===== src/rtl/msg_tx_scheduler_pkg.sv =====
// Shared FIX transmit definitions: host address width, scheduler states and
// outbound message-type codes.
`ifndef HOST_ADDR_WIDTH
`define HOST_ADDR_WIDTH 8
`endif

package msg_tx_scheduler_pkg;

    typedef enum logic [1:0] {
        ST_IDLE  = 2'd0,
        ST_ISSUE = 2'd1,
        ST_WAIT  = 2'd2,
        ST_GAP   = 2'd3
    } tx_state_t;

    localparam logic [3:0] MSG_INVALID    = 4'h0;
    localparam logic [3:0] MSG_LOGON      = 4'h1;
    localparam logic [3:0] MSG_HEARTBEAT  = 4'h2;
    localparam logic [3:0] MSG_TEST_REQ   = 4'h3;
    localparam logic [3:0] MSG_LOGOUT     = 4'h4;
    localparam logic [3:0] MSG_RESEND_REQ = 4'h5;

    function automatic logic msg_is_valid(input logic [3:0] t);
        return t != MSG_INVALID;
    endfunction

endpackage


===== src/rtl/rr_arbiter.sv =====
// Combinational round-robin arbiter: first set request after ptr, wrapping.
module rr_arbiter #(
    parameter int NREQ = 4,
    parameter int PW   = (NREQ > 1) ? $clog2(NREQ) : 1
) (
    input  logic [NREQ-1:0] req,
    input  logic [PW-1:0]   ptr,
    output logic [NREQ-1:0] grant,
    output logic [PW-1:0]   idx
);

    localparam int unsigned N = NREQ;

    always_comb begin
        logic        w_found;
        int unsigned w_pos;
        logic [PW-1:0] w_pos_idx;
        grant     = '0;
        idx       = '0;
        w_found   = 1'b0;
        w_pos     = 0;
        w_pos_idx = '0;
        // Walk ptr+1 .. ptr+N so the last winner gets lowest priority.
        for (int unsigned i = 1; i <= N; i++) begin
            w_pos     = (32'(ptr) + i) % N;
            w_pos_idx = PW'(w_pos);
            if (!w_found && req[w_pos_idx]) begin
                w_found          = 1'b1;
                idx              = w_pos_idx;
                grant[w_pos_idx] = 1'b1;
            end
        end
    end

endmodule


===== src/rtl/msg_tx_scheduler.sv =====
// Arbitrates outbound FIX message requests and sequences one message at a
// time through the create-message FSM with a per-message watchdog.
`ifndef HOST_ADDR_WIDTH
`define HOST_ADDR_WIDTH 8
`endif

module msg_tx_scheduler
    import msg_tx_scheduler_pkg::*;
#(
    parameter int NREQ    = 4,
    parameter int HW      = `HOST_ADDR_WIDTH,
    parameter int TIMEOUT = 1024
) (
    input  logic               clk,
    input  logic               rst,
    input  logic [NREQ-1:0]    req_i,
    input  logic [4*NREQ-1:0]  req_type_i,
    input  logic [HW*NREQ-1:0] req_host_i,
    input  logic               end_i,
    output logic [NREQ-1:0]    ack_o,
    output logic               start_o,
    output logic [3:0]         message_type_o,
    output logic [HW-1:0]      host_addr_o,
    output logic               busy_o,
    output logic               timeout_o
);

    localparam int PW = (NREQ > 1) ? $clog2(NREQ) : 1;
    localparam int CW = $clog2(TIMEOUT) + 1;
    localparam logic [CW-1:0] CNT_LAST = CW'(TIMEOUT - 1);
    localparam logic [CW-1:0] CNT_MAX  = '1;

    tx_state_t       r_state;
    tx_state_t       w_state_nxt;
    logic [PW-1:0]   r_ptr;
    logic [CW-1:0]   r_cnt;
    logic [NREQ-1:0] r_ack;
    logic            r_start;
    logic            r_busy;
    logic            r_timeout;
    logic [3:0]      r_msg_type;
    logic [HW-1:0]   r_host;

    logic [NREQ-1:0] w_grant;
    logic [PW-1:0]   w_idx;
    logic            w_any;
    logic [3:0]      w_sel_type;
    logic [HW-1:0]   w_sel_host;
    logic            w_expire;
    logic            w_load;
    logic [NREQ-1:0] w_ack_nxt;
    logic            w_start_nxt;
    logic            w_busy_nxt;
    logic            w_timeout_nxt;

    rr_arbiter #(
        .NREQ (NREQ),
        .PW   (PW)
    ) u_arb (
        .req   (req_i),
        .ptr   (r_ptr),
        .grant (w_grant),
        .idx   (w_idx)
    );

    assign w_any    = |req_i;
    assign w_expire = (r_cnt == CNT_LAST);

    always_comb begin
        w_sel_type = '0;
        w_sel_host = '0;
        for (int unsigned k = 0; k < NREQ; k++) begin
            w_sel_type |= req_type_i[4*k +: 4] & {4{w_grant[k]}};
            w_sel_host |= req_host_i[HW*k +: HW] & {HW{w_grant[k]}};
        end
    end

    always_ff @(posedge clk or negedge rst) begin
        if (!rst) r_state <= ST_IDLE;
        else      r_state <= w_state_nxt;
    end

    always_comb begin
        w_state_nxt = r_state;
        case (r_state)
            ST_IDLE:  if (w_any) w_state_nxt = msg_is_valid(w_sel_type) ? ST_ISSUE : ST_GAP;
            ST_ISSUE: w_state_nxt = ST_WAIT;
            ST_WAIT:  if (end_i || w_expire) w_state_nxt = ST_GAP;
            ST_GAP:   w_state_nxt = ST_IDLE;
            default:  w_state_nxt = ST_IDLE;
        endcase
    end

    // Outputs are computed one cycle early so every port comes from a flop.
    always_comb begin
        w_load        = (r_state == ST_IDLE) && w_any;
        w_ack_nxt     = w_load ? w_grant : '0;
        w_start_nxt   = (w_state_nxt == ST_ISSUE);
        w_busy_nxt    = (w_state_nxt != ST_IDLE);
        w_timeout_nxt = (r_state == ST_WAIT) && !end_i && w_expire;
    end

    always_ff @(posedge clk or negedge rst) begin
        if (!rst) begin
            r_ptr      <= PW'(NREQ - 1);
            r_cnt      <= '0;
            r_ack      <= '0;
            r_start    <= 1'b0;
            r_busy     <= 1'b0;
            r_timeout  <= 1'b0;
            r_msg_type <= '0;
            r_host     <= '0;
        end else begin
            r_ack     <= w_ack_nxt;
            r_start   <= w_start_nxt;
            r_busy    <= w_busy_nxt;
            r_timeout <= w_timeout_nxt;
            if (w_load) begin
                r_ptr      <= w_idx;
                r_msg_type <= w_sel_type;
                r_host     <= w_sel_host;
            end
            if (r_state == ST_ISSUE)
                r_cnt <= '0;
            else if (r_state == ST_WAIT && r_cnt != CNT_MAX)
                r_cnt <= r_cnt + 1'b1;
        end
    end

    assign ack_o          = r_ack;
    assign start_o        = r_start;
    assign busy_o         = r_busy;
    assign timeout_o      = r_timeout;
    assign message_type_o = r_msg_type;
    assign host_addr_o    = r_host;

endmodule

===== config.mk =====
export PLATFORM = asap7
export DESIGN_NAME = msg_tx_scheduler
export DESIGN_NICKNAME = d
export VERILOG_FILES = /design/src/rtl/msg_tx_scheduler_pkg.sv /design/src/rtl/rr_arbiter.sv /design/src/rtl/msg_tx_scheduler.sv
export SDC_FILE = /design/constraint.sdc
export NUM_CORES = 1
export LEC_CHECK = 0
export BUFFER_PORTS_ARGS = -buffer_cell BUFx2_ASAP7_75t_R
export CAP_MARGIN = 10
export CORE_UTILIZATION = 35
export CORNER = BC
export CTS_CLUSTER_DIAMETER = 30
export CTS_CLUSTER_SIZE = 24
export DETAILED_ROUTE_END_ITERATION = 10
export PLACE_DENSITY = 0.61
export REMOVE_ABC_BUFFERS = 1
export SYNTH_ARGS = -nofsm -noshare
export SYNTH_HDL_FRONTEND = slang
export SYNTH_SLANG_ARGS = --single-unit

===== constraint.sdc =====
# times in ps, capacitances in fF
create_clock -name clk -period 276 [get_ports clk]
set_input_delay 13.8 -clock clk [delete_from_list [all_inputs] [get_ports clk]]
set_output_delay 13.8 -clock clk [all_outputs]
set_load 5 [all_outputs]

==> reports/results.ini, run 1 <==
[die]
coreArea_um2=89.8
start_util=0.358
die-area_um2=134
die_h_um=11.6
rows=35
io_pins=74
chipWidth_um=11.6

[pwr]
power.leakage_nw=19.7
swShare=0.427
powerDensity_mw_per_mm2=25900
intPower_mw=0.613
ir_drop_mv=6.84
p_clk_frac=0.122
pwr-share-comb=0.600
switchingPower_mw=0.456
pwr-share-seq=0.279

[route]
num_vias=2587
routed-wl-m3_um=309
drc=0
wl_per_cell_um=1.68
drt_wl_total_um=686
routedLengthm2_um=258
ant_nets=0
wl_m4_um=60
drtIter0Drc=75
via_per_inst=6.33
first_pass_iters=2

[cells_and_area]
diodes=0
fill_cells=486
nets=393
drive_above_1_share=0.445
area_delta_synth_final_pct=28.7
post-route-util=0.460

[yosys]
synth_warnings=1
yosysUniqueCellTypes=36
synth_top_cell_by_area=DFFASRHQNx1
synth_area_um2=32.1
synthTopCellsByArea=DFFASRHQNx1, AND2x2, AO222x2, INVx1, OA21x2
syn_area_per_cell_um2=0.139
syn_inst=231
yosysSeqAreaShare=0.401
ys_ff_latch=34
yosysTopAreaCellShare=0.401

[cts]
numCtsBuffers=5
clk_pin_slew_ps=23
htreeDepth=2
clockBufferDepth=2
clk_latency_ps=37
root_buffer=BUFx2
cts_sinks=34
cts_tree=built

[timing]
relSlewSlack=0.648
finClkSkew_ps=3.09
setup_violations=0
period_share=0.875
finalMaxSlewViolations=0
hold_viol_final=0
finalSetupTns_ps=0
rsz0062_at_grt=no
fmax_ghz=4.14
holdWs_ps=1.32
max_slew.worst_pin.slew_ps=113
post-route-min-period_ps=241

[status]
status=complete, no violations

[place]
port_buffers=73
post-dp-hpwl_um=536
gp_congestion=0.520

[critical_path]
max_stage_delay_ps=59
required_ps=301
crit_fanout=10
cp-end-kind=register
cp_slowest_cell=DFFASRHQNx1
worstRegToRegCells=6
path_cells=OR5x1 > OR3x2 > OAI21x1 > AND2x4 > AO21x1 > AO32x2
criticalPathCategory=register to register
start_kind=register
arrival_ps=266

[grt]
m3_usage=0.118
grt_use_m4=0.0244
grt_use_m2=0.137
grt_start_max_net_pins=35
grt_pass1_wl_mm=1.12
grt_remaining_overflow=0
grtUsageTotal=0.0630
grt_pass1_vias=2447
grt_busiest_layer=M2

[flow_run]
drv_cap=0

[worst_hold_path]
hold_path.class=input port to asynchronous set/reset pin

synth_stat cells:
cell         number
DFFASRHQNx1      34
INVx1            32
AND2x2           22
OA21x2           13
OR3x1            13
OAI21x1          11
AO21x1           10
NOR2x1           10
BUFx2             9
NAND2x1           9
AO222x2           8
AO32x1            5
OR2x2             5
OR5x1             5
AO221x1           4
AOI21x1           4
AOI221x1          4
BUFx3             4
OA211x2           4
AND3x1            3
OR3x4             3
AND4x1            2
AO22x1            2
OA31x2            2
OR4x1             2
AND2x4            1
AO31x2            1
AO32x2            1
INVx2             1
NAND3x1           1
NOR3x1            1
OAI22x1           1
OR3x2             1
TIEHIx1           1
XOR2x1            1
XOR2x2            1
layer usage:
layer  part of all wire  up-vias
M6                    0        0
M7                    0        -
M3                 0.45      151
M1                    -     1000
M5                0.085        0
M2                 0.38     1375
M4                0.087       61
path summary, 6_finish.rpt:
check,start,slack [ps],end
setup / recovery,r_cnt[0],35,r_cnt[7]
max in group asynchronous,rst,221,r_ptr[0]
min in group clk,req_type_i[15],2,r_state[1]
hold reg to reg,message_type_o[2],42,message_type_o[2]
hold / removal,rst,1,host_addr_o[5]
setup reg to reg,r_cnt[0],35,r_cnt[7]
per-stage QoR:
step | setup slack (ps) | instances | cell area [µm²] | power, mW
floorplan | 28.0 | 251 | 32.6 | 0.809
global placement | 42.0 | 398 | 40.3 | 0.946
detailed placement | 38.1 | 398 | 40.3 | 0.948
CTS | 34.9 | 409 | 41.3 | 1.08
global route | 27.4 | 409 | 41.3 | 1.11
finish | 34.5 | 409 | 41.3 | 1.07
cell families after synthesis:
family                    Yosys count  share of synthesized area
and+or+nand+nor                    78                      0.230
AOI/OAI and AO/OA                  70                      0.281
buffers and inverters              46                     0.0767
DFF                                34                      0.401
xor gates and xnor gates            2                     0.0104
other                               1                    0.00136
worst max-delay path: cells and delay by family (launching register included):
family / cells / cell delay, ps
AND/OR/NAND/NOR: 3 / 101
AO/OA/AOI/OAI: 3 / 68
flip-flops: 1 / 59
cells in the final DEF, fill, tap and decap left out, types with 2 or more instances in the layout:
master,synthesis,final
OR2x2,5,5
OR5x1,5,5
INVx1,32,32
AO21x1,10,10
OA21x2,13,13
BUFx2,9,82
OAI21x1,11,11
AO22x1,2,2
OR4x1,2,2
AO221x1,4,4
AO32x1,5,5
TIEHIx1,1,34
AOI21x1,4,4
OA211x2,4,4
NOR2x1,10,10
AND2x2,22,22
DFFASRHQNx1,34,34
AND4x1,2,2
AND3x1,3,3
BUFx3,4,4
OR3x4,3,3
AO222x2,8,8
OR3x1,13,13
OA31x2,2,2
AOI221x1,4,4
NAND2x1,9,9
power by group through the flow:
stage / logic, mW / clock network (mW) / registers [mW]
finish: 0.641 / 0.130 / 0.298
global route: 0.673 / 0.137 / 0.303
CTS: 0.647 / 0.132 / 0.299
detailed placement: 0.644 / 0 / 0.304
global placement: 0.642 / 0 / 0.303
floorplan: 0.497 / 0 / 0.312
flip-flops by register name, summed over array words and instances (netlist names):
register,flops
r_ptr,2
start_o,1
busy_o,1
host_addr_o,8
r_state,2
timeout_o,1
r_cnt,11
ack_o,4
message_type_o,4
repair_timing:
| action | 4_1_cts | 5_1_grt |
|---|---|---|
| gates resized for setup | 0 | 0 |
| setup endpoints to repair | 0 | 0 |
| hold buffers | 3 | 0 |
| setup buffers | 0 | 0 |
| hold endpoints to repair | 34 | 0 |
layout make-up:
| class | count | area (µm²) | share of cell area |
|---|---|---|---|
| flip-flops and latches | 34 | 12.9 | 0.312 |
| tie cells | 34 | 1.49 | 0.0360 |
| inverters | 33 | 1.46 | 0.0353 |
| multi-input cells | 150 | 16.7 | 0.405 |
| well taps | 70 | 2.04 | 0.0494 |
| clock buffers | 8 | 0.846 | 0.0205 |
| repair buffers | 80 | 5.89 | 0.143 |
No activity file was read; power rests on OpenSTA's default activity.
==> run 2, diff against run 1 <==
--- a/config.mk
+++ b/config.mk
@@ -5,7 +5,7 @@
 export SDC_FILE = /design/constraint.sdc
 export NUM_CORES = 1
 export LEC_CHECK = 0
-export BUFFER_PORTS_ARGS = -buffer_cell BUFx2_ASAP7_75t_R
+export BUFFER_PORTS_ARGS = -buffer_cell BUFx4_ASAP7_75t_R
 export CAP_MARGIN = 10
 export CORE_UTILIZATION = 35
 export CORNER = BC
==> run 2 against run 1 <==
Against the previous run: global-route usage is 0.45 points higher; sequential share of layout area fell by 1.6 points; clock skew up 0.12 ps; clock-buffer cell count stayed put; sequential power about the same; clock power about the same; power grew 3.8%; via count up 1.7%.
==> reports/results.ini, run 2 (synthesis gave the netlist of run 1 again) <==
[grt]
grt_pass1_vias=2603
grt_start_max_net_pins=33
grt_remaining_overflow=0
grt_pass1_wl_mm=1.18
grtUsageTotal=0.0675

[cts]
clockBufferDepth=2
numCtsBuffers=5
clk_pin_slew_ps=22
ctsResizeCount=0
cts_hold_buffers=5
root_buffer=BUFx2
postCtsSetupBuffers=0
cts_tree=built
cts_sinks=34
htreeDepth=2
clk_latency_ps=37

[route]
drc=0
wl_m4_um=64
drt_wl_total_um=717
routedLengthm2_um=257
ant_nets=0
first_pass_iters=4
wl_per_cell_um=1.74
num_vias=2630
via_per_inst=6.40
drtIter0Drc=57
routed-wl-m3_um=348

[cells_and_area]
regMostFlops=r_cnt
final_common_cell=BUFx4
ff_latch_area_um2=12.9
largest_reg_flops=11
post-route-util=0.486
nets=395
final_cell_mix=BUFx4, DFFASRHQNx1, TIEHIx1, INVx1, AND2x2
diodes=0
multi_input_area_um2=16.7
fill_cells=495
drive_above_1_share=0.449
area_delta_synth_final_pct=35.8

[timing]
setup_violations=0
rsz0062_at_grt=no
period_share=0.875
setup_slack_ps=34.6
relSlewSlack=0.674
hold_viol_final=0
fmax_ghz=4.14
max_slew.worst_pin.slew_ps=104
holdWs_ps=4.83
finalSetupTns_ps=0
post-route-min-period_ps=241
finClkSkew_ps=3.21
finalMaxSlewViolations=0

[critical_path]
start_kind=register
worstReg2RegStart=r_cnt[0]
crit_start=r_cnt[0]
crit_fanout=10
reg2reg_slack_ps=35
arrival_ps=267
cp-end-kind=register
required_ps=302
criticalPathCategory=register to register

[place]
gp_congestion=0.518
post-dp-hpwl_um=543
dpl_worst_slack_ps=38.0
port_buffers=73

[flow_run]
drv_cap=0

[die]
coreArea_um2=89.8
chipWidth_um=11.6
die_h_um=11.6
start_util=0.358
io_pins=74
rows=35
die-area_um2=134

[pwr]
powerDensity_mw_per_mm2=25500
power.leakage_nw=22.2
finalPower_mw=1.11
ir_drop_mv=5.66

[worst_hold_path]
hold_path.class=input port to register
min_from=end_i

[status]
status=complete, no violations

## run 2: cell type report
class                           instances  area share
Clock buffer                            8      0.0194
Inverter                               33      0.0334
Multi-Input combinational cell        150       0.383
Sequential cell                        34       0.296
Tap cell                               70      0.0468
Tie cell                               34      0.0341
Timing Repair Buffer                   82       0.187
## run 2: report_power, final
part           leakage (nW)  total (mW)  switching, mW  internal (mW)
clock                 0.641       0.131         0.0613         0.0695
sequential             3.78       0.299         0.0471          0.252
combinational          17.8       0.681          0.349          0.332
total                  22.2        1.11          0.458          0.653
## run 2: path summary, 6_finish.rpt
check                               endpoint  depth (start not counted)
min in group asynchronous           r_ptr[0]                          4
max in group asynchronous           ack_o[0]                          5
min                                timeout_o                          4
max reg2reg                         r_cnt[7]                          6
min reg2reg                message_type_o[2]                          1
max                                 r_cnt[7]                          6
## run 2: critical path, stage by stage, from the launching register on
cell and delay, ps:
DFFASRHQNx1 59, OR5x1 44, OR3x2 33, OAI21x1 34, AND2x4 24, AO21x1 13
AO32x2 21
## run 2: stage by stage
step	instances	instance area, µm²
2_1_floorplan	251	32.6
3_3_place_gp	398	42.4
3_5_place_dp	398	42.4
4_1_cts	411	43.6
5_1_grt	411	43.6
6_report	411	43.6
## run 2: metal layers
| layer | part of all wire | track usage | vias to the layer above |
|---|---|---|---|
| M1 | - | - | 1004 |
| M2 | 0.36 | 0.138 | 1421 |
| M3 | 0.49 | 0.139 | 151 |
| M4 | 0.089 | 0.0271 | 54 |
| M5 | 0.066 | 0.0268 | 0 |
| M6 | 0 | 0 | 0 |
| M7 | 0 | 0 | - |
==> run 3, diff against run 2 <==
--- a/config.mk
+++ b/config.mk
@@ -12,7 +12,7 @@
 export CTS_CLUSTER_DIAMETER = 30
 export CTS_CLUSTER_SIZE = 24
 export DETAILED_ROUTE_END_ITERATION = 10
-export PLACE_DENSITY = 0.61
+export PLACE_DENSITY = 0.71
 export REMOVE_ABC_BUFFERS = 1
 export SYNTH_ARGS = -nofsm -noshare
 export SYNTH_HDL_FRONTEND = slang
==> run 3 against run 2 <==
Against the previous run: fmax is 1.2% higher; first-iteration DRC count up 21%; power decreased by 3.1%; critical path type unchanged; critical endpoint unchanged; highest routed layer unchanged.
==> reports/results.ini, run 3 (synthesis gave the netlist of run 1 again) <==
[die]
rows=35
chipWidth_um=11.6
coreArea_um2=89.8
start_util=0.358
die-area_um2=134
die_h_um=11.6
io_pins=74

[grt]
grt_pass1_vias=2565
grt_start_max_net_pins=30
m3_usage=0.125
grtUsageTotal=0.0636
grt_busiest_layer=M2
grt_remaining_overflow=0
grt_use_m2=0.130
grt_pass1_wl_mm=1.13
grt_use_m4=0.0303

[critical_path]
crit_fanout=10
cp-end-kind=register
reg2reg_slack_ps=37
worstReg2RegStart=r_cnt[0]
start_kind=register
arrival_ps=266
worstRegToRegCells=6
required_ps=303
criticalPathCategory=register to register
reg2reg_to=r_cnt[7]

[pwr]
powerDensity_mw_per_mm2=24900
power.leakage_nw=21.9
ir_drop_mv=5.93
finalPower_mw=1.08

[cells_and_area]
stdcell_count=409
diodes=0
area_delta_synth_final_pct=34.8
largest_reg_flops=11
final_area_um2=43.3
final_common_cell=BUFx4
fill_cells=472
regMostFlops=r_cnt
nets=395
final_cell_mix=BUFx4, DFFASRHQNx1, TIEHIx1, INVx1, AND2x2
drive_above_1_share=0.445

[cts]
root_buffer=BUFx2
cts_tree=built
clk_pin_slew_ps=22
clk_latency_ps=38
htreeDepth=2
numCtsBuffers=5
cts_sinks=34
clockBufferDepth=2

[place]
port_buffers=73
gp_congestion=0.518
post-dp-hpwl_um=527
dpl_worst_slack_ps=38.6
place_area_um2=42.4
placedCellCount=398

[timing]
setup_slack_ps=37.5
post-route-min-period_ps=239
finalMaxSlewViolations=0
hold_viol_final=0
period_share=0.864
setup_violations=0
relSlewSlack=0.689
rsz0062_at_grt=no
max_slew.worst_pin.slew_ps=99.5
fmax_ghz=4.19
finalSetupTns_ps=0
finClkSkew_ps=3.27

[route]
drtIter0Drc=69
via_per_inst=6.26
drt_wl_total_um=671
ant_nets=0
wl_per_cell_um=1.64
drc=0
first_pass_iters=4
num_vias=2561

[worst_hold_path]
min_from=end_i
hold_end=timeout_o
hold_path.class=input port to register
hold-path-cell-count=4

[status]
status=complete, no violations

[flow_run]
drv_cap=0

==> run 3: cell types whose count changed in the layout (fill, tap and decap cells not counted) <==
| cell | change |
|---|---|
| BUFx12 | -1 |
| BUFx2 | -1 |
==> run 3: repair_timing <==
action,4_1_cts,5_1_grt
setup buffers,0,0
endpoints found under the hold margin,35,0
gates resized for setup,0,0
setup endpoints to repair,0,0
hold buffers,5,0
==> run 3: how the worst max path moves through the flow <==
stage | from | to | slack (ps) | depth (start not counted)
CTS | r_cnt[0] | r_cnt[7] | 37 | 6
finish | r_cnt[0] | r_cnt[7] | 37 | 6
global placement | r_cnt[0] | r_cnt[7] | 43 | 6
global route | r_cnt[3] | r_cnt[7] | 30 | 6
detailed placement | r_cnt[0] | r_cnt[7] | 39 | 6
floorplan | r_ptr[1] | start_o | 28 | 6
==> run 3: power by group <==
group / switching (mW) / internal (mW) / total (mW)
registers: 0.0469 / 0.252 / 0.298
clock network: 0.0578 / 0.0407 / 0.0986
logic: 0.348 / 0.332 / 0.680
total: 0.452 / 0.624 / 1.08
==> run 3: per-stage QoR <==
| step | hold WS, ps | util |
|---|---|---|
| after floorplan | -12.0 | - |
| after detailed placement | 26.6 | 0.472 |
| after CTS | 4.71 | 0.482 |
| final | 5.18 | 0.482 |
| after global routing | 4.76 | 0.482 |
| after global placement | 27.1 | 0.472 |
==> run 3: final cells by class <==
type,instances,area [µm²],area share
multi-input combinational,150,16.7,0.386
sequential,34,12.9,0.298
timing repair buffer,82,8.16,0.189
tap,70,2.04,0.0471
tie,34,1.49,0.0343
inverter,33,1.46,0.0337
clock buffer,6,0.539,0.0125
==> run 3: metal layers <==
layer | wire (µm) | up-vias
M4 | 64 | 46
M6 | 0 | 0
M2 | 242 | 1367
M5 | 44 | 0
M1 | - | 1002
M3 | 319 | 146
M7 | 0 | -
==> run 3: worst max-delay path, stage by stage, from the launching register on <==
cell and delay [ps]:
DFFASRHQNx1 59, OR5x1 44, OR3x2 33, OAI21x1 34, AND2x4 24, AO21x1 13
AO32x2 21
